<file path="config.mk">
export PLATFORM = ihp-sg13g2
export DESIGN_NAME = shift_assembler
export DESIGN_NICKNAME = d
export VERILOG_FILES = /design/src/rtl/shift_assembler.sv
export SDC_FILE = /design/constraint.sdc
export NUM_CORES = 1
export LEC_CHECK = 0
export BUFFER_PORTS_ARGS = -buffer_cell sg13g2_buf_4
export CAP_MARGIN = 20
export CORE_MARGIN = 17
export CORE_UTILIZATION = 52
export CTS_CLUSTER_DIAMETER = 60
export CTS_CLUSTER_SIZE = 8
export DETAILED_ROUTE_END_ITERATION = 8
export PLACE_DENSITY = 0.75
export SLEW_MARGIN = 20
export SYNTH_ARGS = -nofsm -noshare
export SYNTH_HDL_FRONTEND = slang
export SYNTH_SLANG_ARGS = --single-unit
</file>
<file path="constraint.sdc">
create_clock -name clk -period 2.1 [get_ports clk]
set_clock_uncertainty 0.1 [all_clocks]
set_input_delay 0.315 -clock clk [delete_from_list [all_inputs] [get_ports clk]]
set_output_delay 0.315 -clock clk [all_outputs]
set_load 0.05 [all_outputs]
</file>
<file path="src/rtl/shift_assembler.sv">
// Reassembles a 1-bit or 8-bit shifted-out stream into a parallel word.
// The closed word is offered on a valid/ready port.
module shift_assembler #(
    parameter int WIDTH = 64
) (
    input  logic             clk,
    input  logic             reset,
    input  logic             in_valid,
    output logic             in_ready,
    input  logic             in_mode,
    input  logic             in_dir,
    input  logic [7:0]       in_data,
    input  logic             flush,
    output logic             out_valid,
    input  logic             out_ready,
    output logic [WIDTH-1:0] out_data,
    output logic [6:0]       out_bits,
    output logic             overflow
);

    localparam int CW = $clog2(WIDTH + 1);

    typedef enum logic {FILL, FULL} state_e;

    state_e           state_q, state_d;
    logic [CW-1:0]    count_q, count_d;
    logic [WIDTH-1:0] word_q, word_d;
    logic             ovf_q, ovf_d;

    logic             beat;
    logic [CW-1:0]    room;
    logic [3:0]       k;
    logic [CW-1:0]    sum;
    logic [7:0]       payload;
    logic [WIDTH-1:0] wide;
    logic [CW-1:0]    topShift;

    // Beat geometry: k bits enter the word, taken from the byte end that leaves the shifter first.
    always_comb begin
        room = CW'(WIDTH) - count_q;
        k    = 4'd1;
        if (in_mode) begin
            k = (room < CW'(8)) ? room[3:0] : 4'd8;
        end
        beat = in_valid && (state_q == FILL);
        if (in_dir) begin
            payload = in_data & 8'((9'd1 << k) - 9'd1);
        end else if (in_mode) begin
            payload = in_data >> (4'd8 - k);
        end else begin
            payload = {7'd0, in_data[0]};
        end
        wide     = {{(WIDTH-8){1'b0}}, payload};
        topShift = CW'(WIDTH) - CW'(k);
        sum      = count_q + (beat ? CW'(k) : '0);
    end

    always_ff @(posedge clk) begin
        if (reset) begin
            state_q <= FILL;
            count_q <= '0;
            word_q  <= '0;
            ovf_q   <= 1'b0;
        end else begin
            state_q <= state_d;
            count_q <= count_d;
            word_q  <= word_d;
            ovf_q   <= ovf_d;
        end
    end

    always_comb begin
        state_d = state_q;
        count_d = count_q;
        word_d  = word_q;
        ovf_d   = ovf_q;
        case (state_q)
            FILL: begin
                if (beat) begin
                    word_d  = in_dir ? ((word_q >> k) | (wide << topShift))
                                     : ((word_q << k) | wide);
                    count_d = sum;
                    if (in_mode && (k != 4'd8)) begin
                        ovf_d = 1'b1;
                    end
                end
                // A beat arriving with flush lands first; an empty flush is ignored.
                if ((sum == CW'(WIDTH)) || (flush && (sum != '0))) begin
                    state_d = FULL;
                end
            end
            FULL: begin
                if (out_ready) begin
                    state_d = FILL;
                    count_d = '0;
                    word_d  = '0;
                end
            end
            default: state_d = FILL;
        endcase
    end

    always_comb begin
        in_ready  = (state_q == FILL);
        out_valid = (state_q == FULL);
        out_data  = word_q;
        out_bits  = 7'(count_q);
        overflow  = ovf_q;
    end

endmodule

</file>
-- After elaboration in Yosys (flattened, before gate mapping)
Cells that the tools add are included.
- $add $sub $neg: 5
- order comparisons: 1
- equal/unequal tests: 4
- shift operators: 5
- mux-type cells: 15
- bitwise logic cells: 4
- reductions and logical operators: 7
- operator list (cell ; count):
    64-bit 2-to-1 mux ; 3
    64-bit case mux with 2 select lines ; 1
    64-bit OR ; 1
    64-bit by 8-bit OR with 64-bit output ; 1
    64-bit by 4-bit left shift with 64-bit output ; 1
    8-bit by 7-bit left shift with 64-bit output ; 1
    64-bit by 4-bit >> shifter with 64-bit output ; 1
    8-bit 2-to-1 mux ; 2
    7-bit 2-to-1 mux ; 2
    7-bit case mux with 2 select lines ; 1
    4-bit 2-to-1 mux ; 3
    8-bit AND ; 1
    1-bit by 4-bit left shift with 8-bit output (first input constant) ; 1
    8-bit by 4-bit >> shifter with 8-bit output ; 1
    8-bit by 1-bit subtractor with 8-bit output (second input constant) ; 1
    7-bit by 4-bit adder with 7-bit output ; 1
    7-bit == test (second input constant) ; 1
    7-bit by 4-bit < comparator with 1-bit output (second input constant) ; 1
    7-bit nonzero test ; 1
    7-bit by 4-bit subtractor with 7-bit output (first input constant) ; 1
    7-bit subtractor (first input constant) ; 1
    4-bit != test (second input constant) ; 1
    4-bit subtractor (first input constant) ; 1
    1-bit logical AND ; 3
    8 further kinds ; 9
- register bits: 73
- bits of input ports: 15
- output and inout bits: 74
- word-level logic and storage cells: 45

-- Logic depth before layout (Yosys ltp)
Gate-level depths: netlist of run 1.
- depth in word-level cells: 13
- gate-level depth with buffers: 14
- mapped depth without buffers: 8

-- Worst setup path after synthesis of run 1
Ideal clock, no wire load.
- path kind: register to register
- start: register count_q[4], in the netlist out_bits[4]
- end: register word_q[56], in the netlist out_data[56]
- setup time: 0.121 ns
- arrival time: 1.759 ns
- required time: 1.879 ns
- setup slack: 0.120 ns
- cell stages (with the launch flop): 13
- buffers on the path: 4
- period minus slack after synthesis: 1.980 ns
- cell sequence: dfrbpq_1 > buf_16 > nor2b_2 > buf_8 > and4_1 > buf_8 > buf_8 > mux2_1 > mux2_1 > mux2_1 > mux2_1 > a221oi_1 > inv_1
- longest elaborated chain between the ends: 13
- elaborated cells between the ends (all ways): 20
- classes of those cells: add/sub: 4; order compare: 1; shift: 5; mux: 7; bitwise: 3
- ends and longest elaborated chain (item ; RTL line ; RTL):
    start, declared ; 26 ; logic [CW-1:0] count_q, count_d;
    start signal, assigned ; 66 ; count_q <= count_d;
    7-bit subtractor (*) ; 40 ; room = CW'(WIDTH) - count_q;
    7-bit by 4-bit < comparator with 1-bit output (*) ; 43 ; k = (room < CW'(8)) ? room[3:0] : 4'd8;
    4-bit 2-to-1 mux (*) ; 43 ;
    4-bit 2-to-1 mux (*) ; 42 ; if (in_mode) begin
    4-bit subtractor or 1-bit by 4-bit left shift with 8-bit output (tied branches) ; 49, 47 ;
    8-bit by 4-bit >> shifter with 8-bit output or 8-bit by 1-bit subtractor with 8-bit output (tied branches) ; 49, 47 ;
    8-bit 2-to-1 mux or 8-bit AND (tied branches) ; 48, 47 ;
    8-bit 2-to-1 mux ; 46 ; if (in_dir) begin
    8-bit by 7-bit left shift with 64-bit output ; 80 ; word_d = in_dir ? ((word_q >> k) | (wide << topShift))
    64-bit OR ; 80 ;
    64-bit 2-to-1 mux (*) ; 80 ;
    64-bit 2-to-1 mux (*) ; 79 ; if (beat) begin
    64-bit case mux with 2 select lines (*) ; 77 ; case (state_q)
    end signal, assigned ; 67 ; word_q <= word_d;
    end, declared ; 27 ; logic [WIDTH-1:0] word_q, word_d;
Every way passes the cells marked *; elsewhere a longest branch is shown, timed or not. The select of a mux whose other input is x is not followed.
A chain may end at the register's enable or synchronous reset.

-- Final worst setup path of run 1
- start: register count_q[4], in the netlist out_bits[4]
- end: register word_q[8], in the netlist out_data[8]
Same word-level chain as after synthesis.

==> impl_metrics.env, run 1 <==
export IMPL_wl_metal2_um=22800
export IMPL_taps=0
export IMPL_antenna_found_initial=0
export IMPL_wl_per_cell_um=33.4
export IMPL_yosysWarnings=1
export IMPL_grt_pass1_vias=11100
export IMPL_drv_cap=0
export IMPL_min_period_over_period_pct=95.3
export IMPL_grtUsageTotal_pct=13.3
export IMPL_cp_arrival_ps=2070
export IMPL_dr_pass1_iters=5
export IMPL_drtIter0Drc=1309
export IMPL_drive_gt1_share_pct=12.9
export IMPL_cts_root_buffer="buf_8"
export IMPL_cts_sinks=73
export IMPL_diodes=0
export IMPL_grt_overflow=0
export IMPL_drt_drc_violations_left=0
export IMPL_drv_fanout=1
export IMPL_finalWirelength_um=52100
export IMPL_num_rows=49
export IMPL_nNetsFinal=1567
export IMPL_grt_max_degree=17
export IMPL_grt_pass1_wl_um=79000
export IMPL_tns_ps=0
export IMPL_dp_hpwl_um=41000
export IMPL_max_slew_margin_pct=84.9
export IMPL_mostFrequentLayoutCells="247 x mux2_1, 159 x buf_1, 110 x nor2_1, 102 x o21ai_1, 99 x buf_4"
export IMPL_ys_types=38
export IMPL_dr_total_vias=11600
export IMPL_holdBufCountCts=0
export IMPL_rsz0062_at_grt="no"
export IMPL_p_leak_nw=992
export IMPL_critPathCaptureType="flip-flop"
export IMPL_crit_type="flip-flop to flip-flop"
export IMPL_hp_class="primary input to flip-flop"
export IMPL_clk_latency_ps=300
export IMPL_hold_violations=0
export IMPL_area_growth_pct=13.1
export IMPL_syn_area_per_cell_um2=13.9
export IMPL_max_freq_mhz=500
export IMPL_irDropWorstVdd_mv=12.3
export IMPL_ff2ff_setup_slack_ps=100
export IMPL_gp_congestion=0.570
export IMPL_tritoncts="built"
export IMPL_start_kind="flip-flop"
export IMPL_drv_slew=0
export IMPL_critPathMaxFanout=8
export IMPL_synth_area_um2=18900
export IMPL_tightest_slew_ps=378
export IMPL_die_h_um=225
export IMPL_viasPerCell=7.44
export IMPL_post_route_util_pct=60.7
export IMPL_violations="max-fanout violations"
export IMPL_dr_wl_metal4_um=5030
export IMPL_ys_dominant_reg_cell="dfrbpq_1"
export IMPL_powerDensity_nw_per_um2=255
export IMPL_synth_seq_area_share_pct=18.9
export IMPL_status="finished with violations"
export IMPL_start_util_pct=53.7
export IMPL_final_common_cell="mux2_1"
export IMPL_cts_inserted_buffers=17
export IMPL_place_port_buffers=88
export IMPL_clk_path_buf_depth=2
export IMPL_die_area_um2=50600
export IMPL_required_ps=2170
export IMPL_period_minus_slack_ps=2000
export IMPL_ys_ff_latch=73
export IMPL_metal3_length_um=23900
export IMPL_setup_viol=0
export IMPL_fillers=1953
export IMPL_die_w_um=225
export IMPL_ios=89
export IMPL_syn_inst=1363
export IMPL_cts_htree_levels=4
export IMPL_core_um2=35300
export IMPL_drtAntennaViolNets=0
export IMPL_path_clk_slew_ps=30
## worst max-delay path: stages, from the launching register on
cell,delay (ps)
dfrbpq_2,210
nor2b_2,160
nand4_1,200
buf_8,150
buf_2,130
mux2_1,160
mux2_2,190
nor2_1,70
o21ai_1,70
a221oi_1,330
nor3_1,100
## cell families after synthesis
logic type      after synthesis  share of synthesized area [%]
xor+xnor                      1                         0.0766
other cells                   1                         0.0383
simple gates                406                           18.3
compound gates              357                           20.2
mux                         274                           28.7
buf+inv                     251                           13.8
flops                        73                           18.9
## sequential cells by signal, indices dropped and copies added (netlist names)
name and flops:
out_valid 1, out_bits 7, out_data 64, overflow 1
## where the power goes
| group | switching (W) | internal [W] | total (W) |
|---|---|---|---|
| sequential | 0.000136 | 0.00203 | 0.00216 |
| combinational | 0.000945 | 0.000669 | 0.00161 |
| clock | 0.000533 | 0.00115 | 0.00168 |
## worst paths after layout
check              startpoint            to  depth (start not counted)
hold reg to reg      overflow      overflow                          2
setup reg to reg  out_bits[4]   out_data[8]                         10
setup / recovery  out_bits[4]   out_data[8]                         10
hold / removal          reset  out_data[63]                          2
## Yosys cell counts (3+ instances only)
cell type,n,area (um^2)
nand4_1,13,142
or3_1,7,88.9
nand2_1,97,704
or2_1,4,36.3
nor2_1,111,806
a22oi_1,87,944
nor3_2,3,49.0
mux2_1,249,4520
inv_1,27,147
o21ai_1,102,925
buf_8,27,637
and2_1,19,172
and3_1,14,178
a221oi_1,63,914
dfrbpq_1,73,3580
nor4_1,6,65.3
nor2b_1,17,154
buf_4,39,566
a21o_1,18,229
buf_1,112,813
nor3_1,42,381
nand3b_1,5,63.5
mux4_1,23,876
nand3_1,44,399
buf_2,44,399
nand2b_1,19,172
a21oi_1,84,762
## layer usage
layer | GRT usage (%) | vias up | part of all wire [%]
Metal3 | 22.0 | 845 | 46
Metal4 | 1.01 | 55 | 9.7
Metal5 | 0 | - | 0.66
Metal1 | - | 5333 | -
Metal2 | 31.4 | 5344 | 44
## through the flow
step	setup WS, ps	cells	cell area [um^2]	total power (W)	hold WS, ps
2_1_floorplan	120	1435	19500	0.00328	318
3_3_place_gp	114	1528	20500	0.00371	191
3_5_place_dp	64.2	1528	20500	0.00374	199
4_1_cts	33.5	1552	21300	0.00544	89.1
5_1_grt	7.16	1557	21400	0.00566	88.6
6_report	99.1	1557	21400	0.00546	117
## timing repair
action,in CTS,in global routing
resized for setup,0,13
setup buffers,0,5
setup endpoints to repair,0,33
## layout make-up
class                           instances  area [um^2]  share of cell area [%]
Clock inverter                          7         38.1                   0.178
Inverter                               28          154                   0.720
Timing Repair Buffer                  321         3610                    16.8
Sequential cell                        73         3580                    16.7
Tie cell                               73          530                    2.47
Clock buffer                           17          749                    3.50
Multi-Input combinational cell       1038        12800                    59.6
Power figures use the tool's default switching activity.
==> inputs of run 2 (changes only) <==
- CORE_MARGIN: 17 -> 35
- PLACE_DENSITY: 0.75 -> 0.7
==> run 2 against run 1 <==
Against the previous run:
- final area decreased by 0.63%
- largest cell class unchanged
- largest power group unchanged
- the flow still finishes with violations (max-fanout violations)
- clock power about the same
- critical path type unchanged
- total power about the same
- highest routed layer unchanged
- count of clock-buffer cells in the layout unchanged
- non-clock buffer count increased by 16
==> impl_metrics.env, run 2 (synthesis results as in run 1) <==
export IMPL_viasPerCell=7.28
export IMPL_largest_reg_flops=64
export IMPL_period_minus_slack_ps=2000
export IMPL_required_ps=2180
export IMPL_drtAntennaViolNets=0
export IMPL_ios=89
export IMPL_finalPower_w=0.00546
export IMPL_placed_cell_area_um2=20300
export IMPL_critPathMaxFanout=8
export IMPL_drive_gt1_share_pct=11.8
export IMPL_clk_latency_ps=300
export IMPL_fillers=1982
export IMPL_status="finished with violations"
export IMPL_cts_sinks=73
export IMPL_max_freq_mhz=500
export IMPL_place_port_buffers=88
export IMPL_max_slew_margin_pct=84.5
export IMPL_diodes=0
export IMPL_path_clk_slew_ps=30
export IMPL_tritoncts="built"
export IMPL_die_h_um=261
export IMPL_cts_root_buffer="buf_8"
export IMPL_core_um2=35300
export IMPL_die_area_um2=68000
export IMPL_violations="max-fanout violations"
export IMPL_antenna_found_initial=0
export IMPL_cts_inserted_buffers=17
export IMPL_powerDensity_nw_per_um2=256
export IMPL_post_route_util_pct=60.3
export IMPL_dp_cells=1537
export IMPL_irDropWorstVdd_mv=7.13
export IMPL_p_leak_nw=995
export IMPL_start_kind="flip-flop"
export IMPL_drv_slew=0
export IMPL_min_period_over_period_pct=95.3
export IMPL_grt_overflow=0
export IMPL_hold_violations=0
export IMPL_cts_htree_levels=4
export IMPL_drv_cap=0
export IMPL_clk_path_buf_depth=2
export IMPL_fin_cells=1573
export IMPL_hp_class="primary input to flip-flop"
export IMPL_drv_fanout=1
export IMPL_grt_max_degree=17
export IMPL_die_w_um=261
export IMPL_gp_congestion=0.556
export IMPL_grtUsageTotal_pct=10.1
export IMPL_taps=0
export IMPL_drt_drc_violations_left=0
export IMPL_dp_hpwl_um=43400
export IMPL_setup_viol=0
export IMPL_nNetsFinal=1583
export IMPL_final_cell_area_um2=21300
export IMPL_cp_arrival_ps=2080
export IMPL_final_common_cell="mux2_1"
export IMPL_start_util_pct=53.7
export IMPL_holdBufCountCts=0
export IMPL_grt_pass1_wl_um=80500
export IMPL_wl_per_cell_um=34.1
export IMPL_finalWirelength_um=53700
export IMPL_critPathCaptureType="flip-flop"
export IMPL_num_rows=49
export IMPL_dr_pass1_iters=5
export IMPL_tns_ps=0
export IMPL_dr_total_vias=11500
export IMPL_area_growth_pct=12.4
export IMPL_tightest_slew_ps=388
export IMPL_grt_pass1_vias=11300
export IMPL_drtIter0Drc=961
export IMPL_crit_type="flip-flop to flip-flop"
export IMPL_mostFrequentLayoutCells="247 x mux2_1, 197 x buf_1, 108 x nor2_1, 102 x o21ai_1, 100 x buf_4"
-- run 2: metrics by stage --
stage / setup WS (ps) / hold WS [ps]
6_report: 98.0 / 186
2_1_floorplan: 120 / 318
5_1_grt: -15.5 / 169
4_1_cts: 9.62 / 161
3_5_place_dp: -1.87 / 194
3_3_place_gp: 18.5 / 184
-- run 2: worst max-delay path, cell delays in order, from the launching register on --
cell and delay, ps:
dfrbpq_2 230, and2_2 160, and4_1 230, buf_2 170
buf_4 150, buf_1 120, mux4_1 220, mux2_1 140
a221oi_1 280, nor3_2 70
-- run 2: layout make-up --
class,count,area (um^2),share of cell area [%]
clock inverter,7,38.1,0.179
sequential,73,3590,16.8
timing repair buffer,337,3430,16.1
inverter,28,154,0.724
tie,73,530,2.49
multi-input combinational,1038,12800,60.1
clock buffer,17,749,3.52
-- run 2: routing by layer --
metal	vias to the layer above	GRT usage (%)	wire (um)
Metal1	5362	-	-
Metal2	5461	23.1	23900
Metal3	632	17.4	25700
Metal4	4	0.347	4120
Metal5	-	0	3
-- run 2: worst paths after layout --
| kind | start | endpoint | slack, ps | depth (start not counted) |
|---|---|---|---|---|
| min reg2reg | overflow | overflow | 200 | 2 |
| max | out_bits[5] | out_data[8] | 100 | 9 |
| max reg2reg | out_bits[5] | out_data[8] | 100 | 9 |
| min | flush | out_valid | 190 | 4 |
-- run 2: timing repair --
| action | CTS | global route |
|---|---|---|
| setup buffers | 0 | 12 |
| gates resized for setup | 5 | 17 |
| pin swaps | 1 | 11 |
| setup endpoints to repair | 5 | 53 |
-- run 2: report_power, final --
part	total (W)	switching, W	internal (W)
Combinational	0.00160	0.000946	0.000657
Sequential	0.00216	0.000134	0.00203
Clock	0.00169	0.000541	0.00115
Total	0.00546	0.00162	0.00383
==> inputs of run 3 (changes only) <==
- CORE_UTILIZATION: 52 -> 40
- PLACE_DENSITY: 0.7 -> unset
==> run 3 against run 2 <==
Against the previous run:
- the run still ends with max-fanout violations unresolved
- highest routed layer unchanged
- sequential cell count did not move
- via count shrank 0.28%
- register-to-register slack got worse by 20 ps
- largest cell class unchanged
- combinational power about the same
- final area rose by 0.78%
- critical path type unchanged
==> impl_metrics.env, run 3 (synthesis results as in run 1) <==
export IMPL_cts_inserted_buffers=17
export IMPL_tightest_slew_ps=484
export IMPL_dr_total_vias=11400
export IMPL_place_port_buffers=88
export IMPL_cp_arrival_ps=2060
export IMPL_drtAntennaViolNets=0
export IMPL_start_kind="flip-flop"
export IMPL_start_util_pct=41.2
export IMPL_cts_htree_levels=4
export IMPL_tns_ps=0
export IMPL_cts_sinks=73
export IMPL_period_minus_slack_ps=2020
export IMPL_drv_slew=0
export IMPL_dr_pass1_iters=6
export IMPL_die_w_um=288
export IMPL_final_common_cell="mux2_1"
export IMPL_viasPerCell=7.24
export IMPL_irDropWorstVdd_mv=18.7
export IMPL_status="finished with violations"
export IMPL_grt_max_degree=17
export IMPL_critPathMaxFanout=7
export IMPL_diodes=0
export IMPL_hp_class="primary input to flip-flop"
export IMPL_area_growth_pct=13.3
export IMPL_max_slew_margin_pct=80.7
export IMPL_path_clk_slew_ps=30
export IMPL_hold_violations=0
export IMPL_die_area_um2=82700
export IMPL_grt_overflow=0
export IMPL_drtIter0Drc=898
export IMPL_fillers=2829
export IMPL_finalWirelength_um=56300
export IMPL_fin_hold_ws_ps=180
export IMPL_layout_setup_ws_ps=75.2
export IMPL_grt_pass1_wl_um=83500
export IMPL_drt_drc_violations_left=0
export IMPL_metal3_length_um=27400
export IMPL_powerDensity_nw_per_um2=257
export IMPL_grtUsageTotal_pct=8.81
export IMPL_dp_hpwl_um=45200
export IMPL_tritoncts="built"
export IMPL_gp_congestion=0.529
export IMPL_finalPower_w=0.00551
export IMPL_clk_path_buf_depth=2
export IMPL_taps=0
export IMPL_required_ps=2140
export IMPL_dr_wl_metal4_um=4190
export IMPL_max_freq_mhz=494
export IMPL_num_rows=56
export IMPL_cts_root_buffer="buf_8"
export IMPL_min_period_over_period_pct=96.4
export IMPL_crit_type="flip-flop to flip-flop"
export IMPL_post_place_ws_ps=38.9
export IMPL_setup_viol=0
export IMPL_die_h_um=288
export IMPL_antenna_found_initial=0
export IMPL_grt_pass1_vias=11400
export IMPL_violations="max-fanout violations"
export IMPL_clk_latency_ps=310
export IMPL_mostFrequentLayoutCells="247 x mux2_1, 182 x buf_1, 111 x nor2_1, 102 x o21ai_1, 99 x buf_4"
export IMPL_critPathCaptureType="flip-flop"
export IMPL_drv_cap=0
export IMPL_drv_fanout=1
export IMPL_wl_metal2_um=24500
export IMPL_core_um2=46000
export IMPL_largest_reg_flops=64
export IMPL_wl_per_cell_um=35.7
export IMPL_drive_gt1_share_pct=12.4
export IMPL_ios=89
export IMPL_nNetsFinal=1588
export IMPL_p_leak_nw=1650
==> run 3: cell types whose count changed in the layout (fill, tap and decap cells not counted), sizes merged <==
cell / delta
buf: +5
==> run 3: metrics by stage <==
stage	instances	util (%)	instance area, um^2
after floorplan	1435	-	19500
after global placement	1549	44.8	20600
after detailed placement	1549	44.8	20600
after CTS	1573	46.5	21400
after global routing	1578	46.6	21500
final	1578	46.6	21500
==> run 3: area by class of cell <==
| class | count | area (um^2) | area share (%) |
|---|---|---|---|
| timing repair buffer | 342 | 3650 | 17.0 |
| clock inverter | 7 | 38.1 | 0.178 |
| tie | 73 | 530 | 2.47 |
| multi-input combinational | 1038 | 12800 | 59.5 |
| clock buffer | 17 | 749 | 3.49 |
| inverter | 28 | 154 | 0.719 |
| sequential | 73 | 3580 | 16.7 |
==> run 3: final timing paths <==
check | slack (ps) | cells past startpoint | end | from
max | 80 | 11 | out_data[27] | out_bits[5]
min | 180 | 4 | out_valid | flush
max reg2reg | 80 | 11 | out_data[27] | out_bits[5]
min reg2reg | 200 | 2 | overflow | overflow
==> run 3: what timing repair did <==
| action | 4_1_cts | 5_1_grt |
|---|---|---|
| setup buffers | 0 | 5 |
| endpoints found under the setup margin | 0 | 55 |
| resized for setup | 0 | 10 |
| endpoints found under the hold margin | 0 | 0 |
| hold buffers | 0 | 0 |
==> run 3: critical path, cell delays in order (launching register included) <==
cell	delay, ps
dfrbpq_1	240
and2_2	170
nand4_1	160
buf_4	150
buf_1	70
buf_1	110
mux2_1	190
mux2_1	180
nor2_1	70
nor2_1	110
a22oi_1	90
a221oi_1	200
==> run 3: metal layers <==
metal,track usage [%],share of wire (%)
Metal5,0.0544,0.50
Metal4,0.130,7.4
Metal3,15.5,49
Metal2,20.0,43
==> run 3: power by group <==
part,total [W],switching (W),internal [W]
registers,0.00216,0.000136,0.00202
clock network,0.00172,0.000563,0.00115
logic,0.00163,0.000961,0.000671
